<file path="config.mk">
export PLATFORM = ihp-sg13g2
export DESIGN_NAME = cep_dout_read_ctrl
export DESIGN_NICKNAME = d
export VERILOG_FILES = /design/src/rtl/cep_dout_ctrl_pkg.sv /design/src/rtl/cep_read_tag_delay.sv /design/src/rtl/cep_dout_read_ctrl.sv
export SDC_FILE = /design/constraint.sdc
export NUM_CORES = 1
export LEC_CHECK = 0
export BUFFER_PORTS_ARGS = -buffer_cell sg13g2_buf_2
export CORE_UTILIZATION = 45
export DETAILED_ROUTE_END_ITERATION = 12
export GPL_TIMING_DRIVEN = 0
export PLACE_DENSITY = 0.7
export SYNTH_ARGS = -nofsm -noshare
export SYNTH_HDL_FRONTEND = slang
export SYNTH_SLANG_ARGS = --single-unit
</file>
<file path="constraint.sdc">
create_clock -name sysClk -period 1.4 [get_ports sysClk]
set_input_delay 0.28 -clock sysClk [delete_from_list [all_inputs] [get_ports sysClk]]
set_output_delay 0.28 -clock sysClk [all_outputs]
set_load 0.1 [all_outputs]
</file>
<file path="src/rtl/cep_dout_ctrl_pkg.sv">
// cep_dout_ctrl_pkg: shared types for the CEP dout read sequencer
//   cpuOpT     - CPU request encodings (READ / READCLEAR)
//   ctrlStateT - sequencer FSM states
//   readTagT   - per-read tag carried down the dout delay lines
//   satInc     - saturating 8-bit increment for the starvation counter
package cep_dout_ctrl_pkg;

    typedef enum logic {
        OP_READ      = 1'b0,
        OP_READCLEAR = 1'b1
    } cpuOpT;

    typedef enum logic [1:0] {
        IDLE,
        WAIT_SLOT,
        RD_INFLIGHT,
        CLR_PEND
    } ctrlStateT;

    typedef struct packed {
        logic valid;
        logic isHw;
        logic bypass;
    } readTagT;

    function automatic logic [7:0] satInc(input logic [7:0] v);
        return (v == 8'hFF) ? v : v + 8'd1;
    endfunction

endpackage

</file>
<file path="src/rtl/cep_read_tag_delay.sv">
// cep_read_tag_delay: shift register of read tags with two delay taps
//   sysClk, reset - clock and synchronous active-high flush
//   tagIn         - tag of the access issued this cycle
//   tapA / tapB   - tagIn delayed by TAP_A / TAP_B cycles (each >= 1)
module cep_read_tag_delay
    import cep_dout_ctrl_pkg::*;
#(
    parameter int TAP_A = 1,
    parameter int TAP_B = 1
) (
    input  logic    sysClk,
    input  logic    reset,
    input  readTagT tagIn,
    output readTagT tapA,
    output readTagT tapB
);

    localparam int DEPTH = (TAP_A > TAP_B) ? TAP_A : TAP_B;

    readTagT stages [DEPTH];

    always_ff @(posedge sysClk) begin
        if (reset) begin
            for (int i = 0; i < DEPTH; i++) stages[i] <= '0;
        end else begin
            stages[0] <= tagIn;
            for (int i = 1; i < DEPTH; i++) stages[i] <= stages[i-1];
        end
    end

    assign tapA = stages[TAP_A-1];
    assign tapB = stages[TAP_B-1];

endmodule

</file>
<file path="src/rtl/cep_dout_read_ctrl.sv">
// cep_dout_read_ctrl: shares a single-port CEP memory between hw reads and one CPU READ/READCLEAR
//   hwRead/hwAddr/hwStall           - hardware client, always granted in the same cycle
//   cpuReq/cpuOp/cpuAddr/cpuReady   - CPU request handshake
//   cpuRspValid/cpuRspUncErr/CorErr - CPU response strobe with captured checker errors
//   uncErr/corErr                   - checker outputs
//   memRe/memWe/memAddr             - memory port (write data is always zero)
//   hwReadAtGate/parityPipeReadValid/gatedCpuBypass0sToHwRead - dout pipeline enables
module cep_dout_read_ctrl
    import cep_dout_ctrl_pkg::*;
#(
    parameter int ADDRWIDTH          = 10,
    parameter int CAP_NUMWORDENABLES = 1,
    parameter int GATE_OFFSET        = 1,
    parameter int RD_LATENCY         = 2,
    parameter int HW_LATENCY         = 2,
    parameter int STARVE_LIMIT       = 15
) (
    input  logic                          sysClk,
    input  logic                          reset,
    input  logic                          hwRead,
    input  logic [ADDRWIDTH-1:0]          hwAddr,
    output logic                          hwStall,
    input  logic                          cpuReq,
    input  logic                          cpuOp,
    input  logic [ADDRWIDTH-1:0]          cpuAddr,
    output logic                          cpuReady,
    output logic                          cpuRspValid,
    output logic [CAP_NUMWORDENABLES-1:0] cpuRspUncErr,
    output logic [CAP_NUMWORDENABLES-1:0] cpuRspCorErr,
    input  logic [CAP_NUMWORDENABLES-1:0] uncErr,
    input  logic [CAP_NUMWORDENABLES-1:0] corErr,
    output logic                          memRe,
    output logic                          memWe,
    output logic [ADDRWIDTH-1:0]          memAddr,
    output logic                          hwReadAtGate,
    output logic                          parityPipeReadValid,
    output logic [CAP_NUMWORDENABLES-1:0] gatedCpuBypass0sToHwRead
);

    ctrlStateT                     state, stateNext;
    logic [7:0]                    waitCnt, waitCntNext;
    logic [ADDRWIDTH-1:0]          clrAddr;
    logic                          clrPend, rspPend;
    logic [CAP_NUMWORDENABLES-1:0] heldUnc, heldCor;
    logic                          cpuIssue, clrIssue;
    readTagT                       issueTag, gateTag, unusedGateTapB, hwTag, rdTag;
    logic                          unusedTagBits;

    // Hw reads always win the port; CPU read and zero write only take idle slots.
    assign cpuIssue = !reset && state == WAIT_SLOT && !hwRead;
    assign clrIssue = !reset && state == CLR_PEND && !hwRead;
    assign memRe    = hwRead || cpuIssue;
    assign memWe    = clrIssue;
    assign memAddr  = hwRead ? hwAddr : cpuIssue ? cpuAddr : clrIssue ? clrAddr : '0;
    assign cpuReady = cpuIssue;

    // clrPend is high exactly over the clear window, so a matching hw read gets zero-bypassed.
    assign issueTag = '{valid: memRe, isHw: hwRead, bypass: hwRead && clrPend && hwAddr == clrAddr};

    cep_read_tag_delay #(.TAP_A(GATE_OFFSET), .TAP_B(GATE_OFFSET)) gateLine (
        .sysClk(sysClk), .reset(reset), .tagIn(issueTag), .tapA(gateTag), .tapB(unusedGateTapB)
    );

    cep_read_tag_delay #(.TAP_A(HW_LATENCY), .TAP_B(RD_LATENCY)) latLine (
        .sysClk(sysClk), .reset(reset), .tagIn(issueTag), .tapA(hwTag), .tapB(rdTag)
    );

    assign unusedTagBits = ^{unusedGateTapB, gateTag.bypass, rdTag.bypass};

    assign parityPipeReadValid      = gateTag.valid;
    assign hwReadAtGate             = gateTag.valid && gateTag.isHw;
    assign cpuRspValid              = rdTag.valid && !rdTag.isHw;
    assign gatedCpuBypass0sToHwRead = {CAP_NUMWORDENABLES{hwTag.valid && hwTag.isHw && hwTag.bypass}};
    // Errors pass through on the strobe cycle and are held afterwards.
    assign cpuRspUncErr             = cpuRspValid ? uncErr : heldUnc;
    assign cpuRspCorErr             = cpuRspValid ? corErr : heldCor;

    always_comb begin
        stateNext   = state;
        waitCntNext = waitCnt;
        case (state)
            IDLE:        stateNext = cpuReq ? WAIT_SLOT : IDLE;
            WAIT_SLOT: begin
                stateNext   = hwRead ? WAIT_SLOT : RD_INFLIGHT;
                waitCntNext = hwRead ? satInc(waitCnt) : 8'd0;
            end
            RD_INFLIGHT: stateNext = clrPend ? CLR_PEND : (rspPend && !cpuRspValid) ? RD_INFLIGHT : IDLE;
            CLR_PEND:    stateNext = hwRead ? CLR_PEND : (rspPend && !cpuRspValid) ? RD_INFLIGHT : IDLE;
            default:     stateNext = IDLE;
        endcase
    end

    always_ff @(posedge sysClk) begin
        if (reset) begin
            state   <= IDLE;
            waitCnt <= '0;
            hwStall <= 1'b0;
            clrAddr <= '0;
            clrPend <= 1'b0;
            rspPend <= 1'b0;
            heldUnc <= '0;
            heldCor <= '0;
        end else begin
            state   <= stateNext;
            waitCnt <= waitCntNext;
            hwStall <= stateNext == CLR_PEND || (stateNext == WAIT_SLOT && waitCntNext >= 8'(STARVE_LIMIT));
            if (cpuIssue) begin
                clrAddr <= cpuAddr;
                clrPend <= cpuOp == OP_READCLEAR;
                rspPend <= 1'b1;
            end else begin
                if (clrIssue) clrPend <= 1'b0;
                if (cpuRspValid) rspPend <= 1'b0;
            end
            if (cpuRspValid) begin
                heldUnc <= uncErr;
                heldCor <= corErr;
            end
        end
    end

endmodule

</file>
==> results.txt, run 1 <==
The run finished with clean final reports. The clock passes through at most 2 buffers. Entering global routing, the biggest net connects 9 pins.

The initial utilization of the core area, before any placement, comes to 46.1%. The run gives 119 as the count of routing violations after the opening detailed-route iteration. In the finished design, the share of the clock period the worst path needs comes to 99.3%. The share of post-route cells with drive strength above 1 works out to 31.6%. Post-route total power: 0.00215 W. The most critical setup path has its startpoint at hwRead.

The total length of routed wires was 7410 µm; the leakage power total was 180 nW. The wire length per cell after detailed routing came out at 22.5 µm. The overall track demand over capacity in global routing was 7.37%. The clock net in this run drives a total of 31 sinks. The number of hold violations in the final report is 0, and the cell area after layout is 0.00463 mm². Count of yosys warnings during synthesis: 1. On the critical path, the stage with the largest delay is an instance of sg13g2_buf_4.

For this run the aggregate overflow at the end of global routing stands at 0. The worst hold path begins at reset. For the number of DRC violations after detailed routing, the log shows 0. The largest clock skew in the final design is 0.0131 ns.

The average instance area after synthesis is 15.4 µm². The first global-routing pass estimated 11500 µm of wire. After floorplanning, the core was divided into 22 placement rows. Compared with the post-synthesis result, the final layout area differs by 42.8%.

The placed instances occupy a cell area of 0.00400 mm². Number of nets with antenna violations after detailed routing: 0. Counting stages on the worst path, the most repeated cell is sg13g2_buf_4.

The detailed-route vias per instance is 5.39. The critical path class was primary input to output pin. For the pin with the worst max-slew slack, the measured transition is 0.291 ns.

The number of storage elements in the synthesis netlist came out at 31. The floorplan step defined a die boundary enclosing 0.0144 mm². The run gives 0 as the total inserted antenna cells. Hold repair after CTS inserted 0 buffers. After clock tree synthesis, the clock-pin slew on the worst setup and hold paths is 0.04 ns.

The clock period could shrink to 1.39 ns. The wire-length estimate of the detail-placed layout is 5460 µm. The core region area is 0.00703 mm². The detailed router placed 1772 vias in this run. For this run, the slowest stage of the critical path takes 0.13 ns. The final net count came out at 351. Across the VDD grid, the largest voltage drop is 6470 µV. The count of maximum capacitance violations was 0; the total instance count after detailed placement was 297. For this run, the number of standard cells in the final layout without fillers is 329. The number of clock buffers added by TritonCTS is 9.

The count of input and output buffers was 44. After synthesis the cells add up to 0.00324 mm². The H-tree was split into 3 levels. The first-pass detailed-route iteration total came out at 4.

The setup violation total in the final timing report came out at 0. Headroom to the max-slew limit came out at 88.4%. The count of different cell masters after synthesis was 34; the width of the die was 120 µm. Static timing analysis puts the maximum clock frequency at 0.719 GHz. The kind of start point of the critical path was a primary input. The later pin in the worst-skew pair is clocked with a latency of 0.23 ns. Data on the critical path arrives at its endpoint at 1.11 ns. TritonCTS built the clock tree. After layout, the worst setup slack is 0.00988 ns. The total count of max-transition violations in the final report is 0, and the routability congestion estimate is 0.488. The initial antenna violation count is 0. For this floorplan the total number of well-tap instances is 0. The number of max-fanout violations in the final report is 0, and the sequential share of the synthesized area is 46.9%.

The floorplan step set the die height to 120 µm. Setup repair after global routing could not meet its margin everywhere. The path type of the worst min-delay path is primary input to flop. OpenSTA, run right after detailed placement, puts the worst setup slack at -0.523 ns. The worst setup path is captured at an output pin. During I/O placement, the number of pins put on the boundary was 47. In this run the power density over the cells is 465 mW/mm². The logs give 211 for the instance count of the mapped netlist and 65.9% for the end-of-flow core utilization. The startpoint of the most critical register-to-register path was state[0]$_SDFF_PP0_. In this run the clock root is driven by a sg13g2_buf_4.

Top flip-flop cell by instance count after synthesis: sg13g2_dfrbpq_1. The run gives 1856 as the via count of the first global-routing pass. The signal on the critical path passes through buf_4 -> buf_4 -> nand2b_1 -> nor3_2 -> buf_4 -> buf_8 -> a22oi_1 -> nand2_2 -> buf_8. The highest net fanout along the worst path came out at 8. For the endpoint required time on the critical path, the log shows 1.12 ns.
## synth_stat cells (2+ instances only)
cell type / number / area [µm²]
sg13g2_nor2b_1: 6 / 54.4
sg13g2_nand2_1: 47 / 341
sg13g2_a21o_1: 3 / 38.1
sg13g2_nand3_1: 6 / 54.4
sg13g2_a22oi_1: 13 / 141
sg13g2_and3_1: 3 / 38.1
sg13g2_dfrbpq_1: 31 / 1520
sg13g2_xnor2_1: 11 / 160
sg13g2_buf_4: 2 / 29.0
sg13g2_nand2b_1: 3 / 27.2
sg13g2_inv_1: 6 / 32.7
sg13g2_o21ai_1: 7 / 63.5
sg13g2_nand4_1: 4 / 43.5
sg13g2_nor3_2: 2 / 32.7
sg13g2_buf_2: 3 / 27.2
sg13g2_and2_1: 6 / 54.4
sg13g2_nor2_1: 10 / 72.6
sg13g2_nor3_1: 4 / 36.3
sg13g2_a21oi_1: 23 / 209
sg13g2_buf_1: 5 / 36.3
sg13g2_mux2_1: 3 / 54.4
## placed cells by master (no fill, tap or decap), types with 3 or more instances in the layout
cell type / instances
sg13g2_nand2_2: 20
sg13g2_nor3_1: 3
sg13g2_nor2_1: 9
sg13g2_a21oi_1: 23
sg13g2_nor2b_1: 5
sg13g2_nor3_2: 3
sg13g2_and3_1: 3
sg13g2_and2_1: 6
sg13g2_inv_1: 5
sg13g2_buf_1: 30
sg13g2_buf_4: 14
sg13g2_a21o_1: 3
sg13g2_nand2_1: 27
sg13g2_nand3_1: 6
sg13g2_mux2_1: 3
sg13g2_nand4_1: 4
sg13g2_buf_8: 16
sg13g2_o21ai_1: 7
sg13g2_buf_2: 37
sg13g2_xnor2_1: 11
sg13g2_tiehi: 31
sg13g2_a22oi_1: 13
sg13g2_dfrbpq_1: 29
## worst max-delay path: cells and delay by family
kind | cells | cell delay, ns
compound gates | 1 | 0.10
buf+inv | 5 | 0.47
simple gates | 3 | 0.26
## report_power, final
| group | switching (W) | internal (W) |
|---|---|---|
| Sequential | 0.0000164 | 0.00124 |
| Combinational | 0.000233 | 0.000146 |
| Clock | 0.000235 | 0.000285 |
| Total | 0.000484 | 0.00167 |
## kinds of logic (layout without fill, tap and decap cells)
| family | after synthesis | in the layout | share of synthesized area (%) |
|---|---|---|---|
| AND/OR/NAND/NOR | 100 | 100 | 26.9 |
| AO/OA/AOI/OAI | 48 | 48 | 14.8 |
| flip-flops | 31 | 31 | 46.9 |
| buffers and inverters | 17 | 105 | 4.59 |
| XOR/XNOR | 11 | 11 | 4.93 |
| multiplexers | 3 | 3 | 1.68 |
| other | 1 | 31 | 0.224 |
## registers in the layout (all words and copies together), names as in the netlist
register	flops
latLine.stages	4
heldCor	1
gateLine.stages	2
clrAddr	10
state	2
heldUnc	1
waitCnt	8
clrPend	1
rspPend	1
hwStall	1
## per-stage QoR
stage          TNS (ns)  hold slack [ns]
6_report              0            0.217
5_1_grt          -0.505            0.207
4_1_cts          -0.235            0.202
3_5_place_dp      -5.86            0.264
3_3_place_gp     -0.905            0.250
2_1_floorplan   -0.0562            0.246
## final cells by class
type	instances	area (µm²)
inverter	6	36.3
sequential	31	1520
fill	361	2400
multi-input combinational	162	1660
clock buffer	15	174
buffer	9	107
clock inverter	1	5.44
tie	31	225
timing repair buffer	74	898
## worst paths after layout
check,end,slack [ns],cells after the start
worst max-delay path,memAddr[0],0.01,9
worst max register to register,clrAddr[8]$_SDFFE_PP0P_,0.12,12
worst min register to register,latLine.stages[0][3]$_SDFF_PP0_,0.27,1
worst min-delay path,gateLine.stages[0][1]$_SDFF_PP0_,0.22,2
## per-layer routing
| layer | track usage, % | wire, µm |
|---|---|---|
| Metal3 | 11.2 | 3120 |
| Metal5 | 0 | 0 |
| Metal2 | 19.2 | 3890 |
| Metal4 | 0 | 402 |
## timing repair
item	4_1_cts	5_1_grt
endpoints found under the setup margin	21	22
pin swaps	14	12
gates resized for setup	49	15
setup buffers	13	6
(Power assumes the default switching activity.)
==> run 2, diff against run 1 <==
--- a/config.mk
+++ b/config.mk
@@ -9,5 +9,6 @@
 export CORE_UTILIZATION = 45
+export CTS_BUF_LIST = sg13g2_buf_8 sg13g2_buf_16
 export DETAILED_ROUTE_END_ITERATION = 12
 export GPL_TIMING_DRIVEN = 0
-export PLACE_DENSITY = 0.7
+export PLACE_DENSITY = 0.73
 export SYNTH_ARGS = -nofsm -noshare
==> constraint.sdc (replaced) <==
create_clock -name sysClk -period 1.2 [get_ports sysClk]
set_input_delay 0 -clock sysClk [delete_from_list [all_inputs] [get_ports sysClk]]
set_output_delay 0 -clock sysClk [all_outputs]
set_load 0.1 [all_outputs]
==> results.txt, run 2 (synthesis results as in run 1) <==
The flow ran to the end, and the final reports show no timing, DRC or antenna violations. After detailed routing, the number of remaining DRC violations is 0. The core region area is 0.00703 mm², and the sum of net half-perimeters after detailed placement is 5490 µm. TritonCTS created 9 clock buffers. The worst path in the final design needs a cycle of 1.15 ns, including I/O delays and setup. The routed length on Metal2 was 4090 µm; the largest clock skew in the final design was 0.00418 ns. In the layout the commonest cells are sg13g2_buf_2, sg13g2_tiehi, sg13g2_nand2_1, sg13g2_dfrbpq_1. For this run, the total global-route usage over all layers was measured as 7.11%. Summed over all layers, the global routing overflow is 0.

The width of the die was 120 µm; the leakage power total was 183 nW. After the last flow step, the layout net total stands at 346. The highest net fanout along the worst path was 8. The endpoint identified for the worst register-to-register timing path is hwStall$_SDFF_PP0_. Counting instances, the worst hold path has a depth of 3. For the clock sink count, the log shows 31. 47 I/O pins were placed.

For flop-to-flop paths, the worst setup slack is 0.08 ns. The logs give 0 for the number of max-fanout violations in the final report and 0 for the setup violation total in the final timing report. The startpoint of the most critical register-to-register path is state[0]$_SDFF_PP0_. After clock tree synthesis, the clock-pin slew on the worst setup and hold paths is 0.03 ns. Across the run, the number of max-cap violations was 0. The placed instances occupy a cell area of 0.00398 mm². The critical path is of the flop to output pin type.

Relative to the synthesized area, the layout overhead comes to 41.5%. For this configuration, the core starts out at a cell density of 46.1%. The worst reg2reg path depth works out to 7.

The run gives 3 as the number of H-tree levels. Before CTS, the worst setup slack after placement is -0.354 ns. Wires add up to 7290 µm. The later pin in the worst-skew pair is clocked with a latency of 0.17 ns. The path type of the worst min-delay path is primary input to flop. Counting flops per register, the top entry is clrAddr.

Among the stages of the critical path, the cell type that occurs most often is sg13g2_nand2_2. The final critical path takes up 96.0% of the cycle. The number of nets with antenna violations after detailed routing is 0. At the end of routability-driven placement, the weighted congestion stood at 0.487. The register with the most flip-flops in the layout has 10 of them. The path with the worst hold slack has its endpoint at clrAddr[0]$_SDFFE_PP0P_. The critical path goes through buf_16 -> nor2b_2 -> nand2_2 -> nor2_2 -> buf_8 -> buf_16 -> nand2_2 -> nand2_2 -> buf_8. Wire segments on Metal3 add up to 2990 µm in the final route.

The first-pass detailed-route iteration total came out at 4. The startpoint identified for the worst hold timing path is cpuAddr[0]. The tools report the initial antenna violation count as 0. Setup repair after global routing could not meet its margin everywhere. The combined buffer and inverter count along the critical path was 4.

The first global-routing pass estimated 11100 µm of wire. STA puts the critical path data arrival time at 1.15 ns. The height of the chip came out at 120 µm. After detailed routing, the average wire length per cell comes to 22.9 µm. Power spread over the standard cell area amounts to 600 mW/mm². The largest single stage delay on the critical path is 0.21 ns.

The type of destination of the critical path is an output pin. For the endpoint required time on the critical path, the log shows 1.20 ns. Transition at the pin with the smallest max-transition slack: 0.234 ns. The count of non-filler cells in the finished layout is 318. The run gives 297 as the total instance count after detailed placement.

Of the cells placed in the final design, the portion with a size suffix greater than 1 is 31.1%. The tools report the full die area as 0.0144 mm². The kind of start point of the critical path was a flop.

The tools report the number of placement rows as 22. VDD sags by at most 6550 µV. The tools report the root buffer cell as sg13g2_buf_8. Based on the critical path, the design can be clocked at up to 0.869 GHz.

Entering global routing, the biggest net connects 9 pins. Setup slack closes at 0.0486 ns. The logs give 90.7% for the relative slew slack and 214 µm for the Metal4 wirelength from detailed routing. The leading cell type in the layout, fill and taps excluded is sg13g2_buf_2. TritonCTS built the clock tree.

The cell area after layout came out at 0.00459 mm². In this run, the number of DRC markers left after iteration 0 of detailed routing was 117. The overall via count from detail_route is 1766.

The via count of the first global-routing pass is 1703. The total inserted antenna cells is 0, and the number of hold violations in the final report is 0. Count of input and output buffers: 44.

The largest registers in the layout are clrAddr (10), waitCnt (8), latLine.stages (4). The tools report the total count of max-transition violations in the final report as 0. The design draws 0.00275 W. The cell family contributing the most delay on the critical path is simple AND/OR/NAND/NOR gates. The clock passes through at most 2 buffers.

The detailed-route vias per instance came out at 5.55. Among all stages on the critical path, the largest delay is contributed by sg13g2_dfrbpq_2. Tap insertion was completed with 0 tapcells.
run 2: routing by layer:
layer / share of wire [%] / GRT usage [%] / vias up
Metal1: - / - / 937
Metal2: 56 / 19.2 / 776
Metal3: 41 / 10.3 / 53
Metal4: 2.9 / 0 / 0
Metal5: 0 / 0 / -
run 2: final cells by class:
| class | count | area (µm²) |
|---|---|---|
| clock buffers | 9 | 212 |
| multi-input cells | 162 | 1660 |
| tie cells | 31 | 225 |
| fillers | 366 | 2440 |
| clock inverters | 1 | 5.44 |
| plain buffers | 10 | 107 |
| repair buffers | 68 | 820 |
| flip-flops and latches | 31 | 1520 |
| inverters | 6 | 32.7 |
run 2: how the worst max path moves through the flow:
stage / start / to / slack (ns) / depth (start not counted)
2_1_floorplan: latLine.stages[0][5]$_SDFF_PP0_ / heldCor$_SDFF_PP0_ / -0.02 / 3
3_3_place_gp: state[0]$_SDFF_PP0_ / memAddr[0] / 0.04 / 8
3_5_place_dp: state[0]$_SDFF_PP0_ / clrAddr[5]$_SDFFE_PP0P_ / -0.35 / 10
4_1_cts: state[0]$_SDFF_PP0_ / hwStall$_SDFF_PP0_ / 0.001 / 9
5_1_grt: waitCnt[0]$_SDFF_PP0_ / hwStall$_SDFF_PP0_ / -0.009 / 5
6_report: state[0]$_SDFF_PP0_ / memAddr[5] / 0.05 / 9
run 2: power breakdown:
group | switching (W) | internal [W]
logic | 0.000269 | 0.000167
registers | 0.0000199 | 0.00145
clock network | 0.000300 | 0.000551
run 2: tightest hold or removal path, cell delays in order:
cell and delay, ns:
sg13g2_buf_2 0.06, sg13g2_nand2_1 0.03, sg13g2_a21oi_1 0.05
run 2: metrics by stage:
step,setup TNS (ns),hold WS [ns],util [%]
2_1_floorplan,-0.0341,0.106,-
3_3_place_gp,0,0.178,55.5
3_5_place_dp,-5.48,0.181,56.7
4_1_cts,0,0.00169,63.5
6_report,0,0.00387,65.3
5_1_grt,-0.0131,0.00424,65.3
run 2: what timing repair did:
action	CTS	global route
gates cloned	0	0
setup buffers	7	5
setup endpoints to repair	28	25
endpoints found under the hold margin	0	0
gates resized for setup	36	14
pin swaps	2	2
hold buffers	0	0
==> run 3, diff against run 2 <==
PLACE_DENSITY = 0.7   (was 0.73)
clock period = 1.3 ns   (was 1.2 ns; I/O delays follow)
==> results.txt, run 3 (synthesis results as in run 1) <==
For this design the static power due to leakage is 186 nW. STA classifies the critical path endpoint as an output pin. Dividing total power by cell area gives a power density of 568 mW/mm². The flip-flop count of the largest register, all copies and words added came out at 10.

The final critical path takes up 94.2% of the cycle. At the worst endpoint, the arrival time is 1.22 ns. The wire-length estimate of the detail-placed layout is 5320 µm. At the pin with the least slew margin, the transition time is 0.339 ns. For the buffer depth of the longest clock path, the log shows 2. The number of hold violations in the final report was 0. Grouping stages by cell kind, the critical path spends the most delay in buffers and inverters. The core region is 0.00703 mm².

The initialized floorplan defines 22 standard-cell rows. Across every metal layer, demand over resource in global routing totals 6.74%. Width of the die: 120 µm.

The library cells used most frequently in the layout, excluding fill and tap cells, are sg13g2_nand2_1, sg13g2_buf_2, sg13g2_tiehi. The clock network latency to the later pin of the worst-skew pair is 0.16 ns. In this design, the stage delay of the slowest critical-path cell is 0.19 ns. The leading cell type in the layout, fill and taps excluded is sg13g2_nand2_1. The clock-pin slew of the registers on the worst-case setup and hold paths was 0.03 ns; the end-of-flow core utilization was 62.9%. The most numerous cell type found on the critical path is sg13g2_buf_8.

The height of the chip was 120 µm; the minimum clock period was 1.22 ns. The overall via count from detail_route was 1683; the combined buffer and inverter count along the critical path was 5. Number of DRC violations after detailed routing: 0.

The wire length per cell after detailed routing works out to 21.9 µm. In the final layout, the registers with the most flip-flops are clrAddr (10), waitCnt (8), latLine.stages (4). The largest clock skew in the final design was 0.00218 ns. The critical path goes through buf_8 -> buf_4 -> nor2b_2 -> nand2_2 -> nor2_2 -> buf_2 -> buf_8 -> nand2_1 -> nand2_1 -> buf_8. The tools report the number of H-tree levels as 3. TritonCTS built the clock tree.

The detail route stage leaves a number of antenna-violating nets equal to 0. For the well-tap cell count, the log shows 0. The run gives 0.816 GHz as the maximum clock rate.

The logs give 0.00395 mm² for the post-placement cell area and 0.0144 mm² for the full die area. Ranked by flip-flop count, first place goes to clrAddr. The logs give 0 for the number of max-fanout violations in the final report and 0 for the leftover overflow at the end of global routing. The tools report the via count of the first global-routing pass as 1736. The first-pass detailed-route iteration total is 4. 0 antenna diodes ended up in the layout.

Setup slack on the worst reg-to-reg path comes out at 0.09 ns. The cell area after layout was 0.00442 mm². The worst supply voltage drop on vdd was 3180 µV; the detailed-route vias per instance was 5.38. The global-route wire length before repair is 10800 µm, and the highest net fanout along the worst path is 8. Cells with a size suffix above 1 make up 26.5% of the layout. The largest individual stage delay along the critical path comes from the cell sg13g2_dfrbpq_2. Measured against its own limit, the worst slew margin works out to 86.5%. The detailed router finished its first iteration with 156 violations.

The path type of the worst min-delay path was primary input to flop. The endpoint required time on the critical path was 1.30 ns; the final net count was 341. Setup repair after global routing could not meet its margin everywhere. Max-cap violations in this run came to 0.

The run finished with clean final reports. For the clock sink count, the log shows 31. The root buffer cell is sg13g2_buf_8.

The I/O pin count is 47, and the total count of max-transition violations in the final report is 0. The final layout contains routed wiring with a total length of 6840 µm. The growth of design area from synthesis to finish was 36.4%; the count of input and output buffers was 44. The logs give 0.505 for the routability congestion estimate and 46.1% for the initial core utilization.

The total negative setup slack is 0 ns, and the setup violation total in the final timing report is 0. The maximum number of pins on one net before global-route repair was 9. The initial antenna violation count was 0. The worst setup path is launched from a flop. Critical path class: flop to output pin.

Buffers inserted during clock tree synthesis total 9. The design draws 0.00251 W.
## run 3: changes by cell type in the layout (fill, tap and decap cells not counted), sizes merged
cell  previous run  this run
buf             87        82
## run 3: what timing repair did
item / CTS / global route
hold buffers: 0 / 0
resized for setup: 29 / 8
setup buffers: 2 / 4
setup endpoints to repair: 22 / 16
pin swaps: 1 / 1
## run 3: path summary, 6_finish.rpt
kind / from / endpoint / cells after the start
setup / recovery: state[0]$_SDFF_PP0_ / memAddr[5] / 10
hold / removal: cpuAddr[4] / clrAddr[4]$_SDFFE_PP0P_ / 3
setup reg to reg: waitCnt[0]$_SDFF_PP0_ / hwStall$_SDFF_PP0_ / 5
hold reg to reg: gateLine.stages[0][0]$_SDFF_PP0_ / latLine.stages[0][3]$_SDFF_PP0_ / 1
## run 3: worst register-to-register path, stage delays in order (launching register included)
cell and delay (ns):
sg13g2_dfrbpq_1 0.26, sg13g2_and3_2 0.20, sg13g2_nand4_1 0.32, sg13g2_nand3_1 0.11
sg13g2_a221oi_1 0.12, sg13g2_a21oi_1 0.08
## run 3: power by group
part | switching, W | internal [W]
Sequential | 0.0000170 | 0.00134
Clock | 0.000268 | 0.000509
Combinational | 0.000240 | 0.000142
## run 3: metal layers
layer / up-vias / track usage, % / routed length [µm]
Metal1: 922 / - / -
Metal2: 733 / 17.4 / 3850
Metal3: 28 / 10.4 / 2890
Metal4: 0 / 0 / 108
Metal5: - / 0 / 0
## run 3: area by class of cell
type,instances,area [µm²]
tie,31,225
buffer,11,116
timing repair buffer,62,708
inverter,6,32.7
multi-input combinational,162,1600
fill,398,2610
sequential,31,1520
clock buffer,9,212
clock inverter,1,5.44
## run 3: stage by stage
step / instances / hold WS [ns] / setup WS (ns)
floorplan: 241 / 0.106 / 0.0548
global placement: 285 / 0.177 / 0.132
detailed placement: 297 / 0.181 / -0.248
CTS: 309 / 0.00430 / 0.0110
global route: 313 / 0.0119 / -0.00366
finish: 313 / 0.0126 / 0.0750
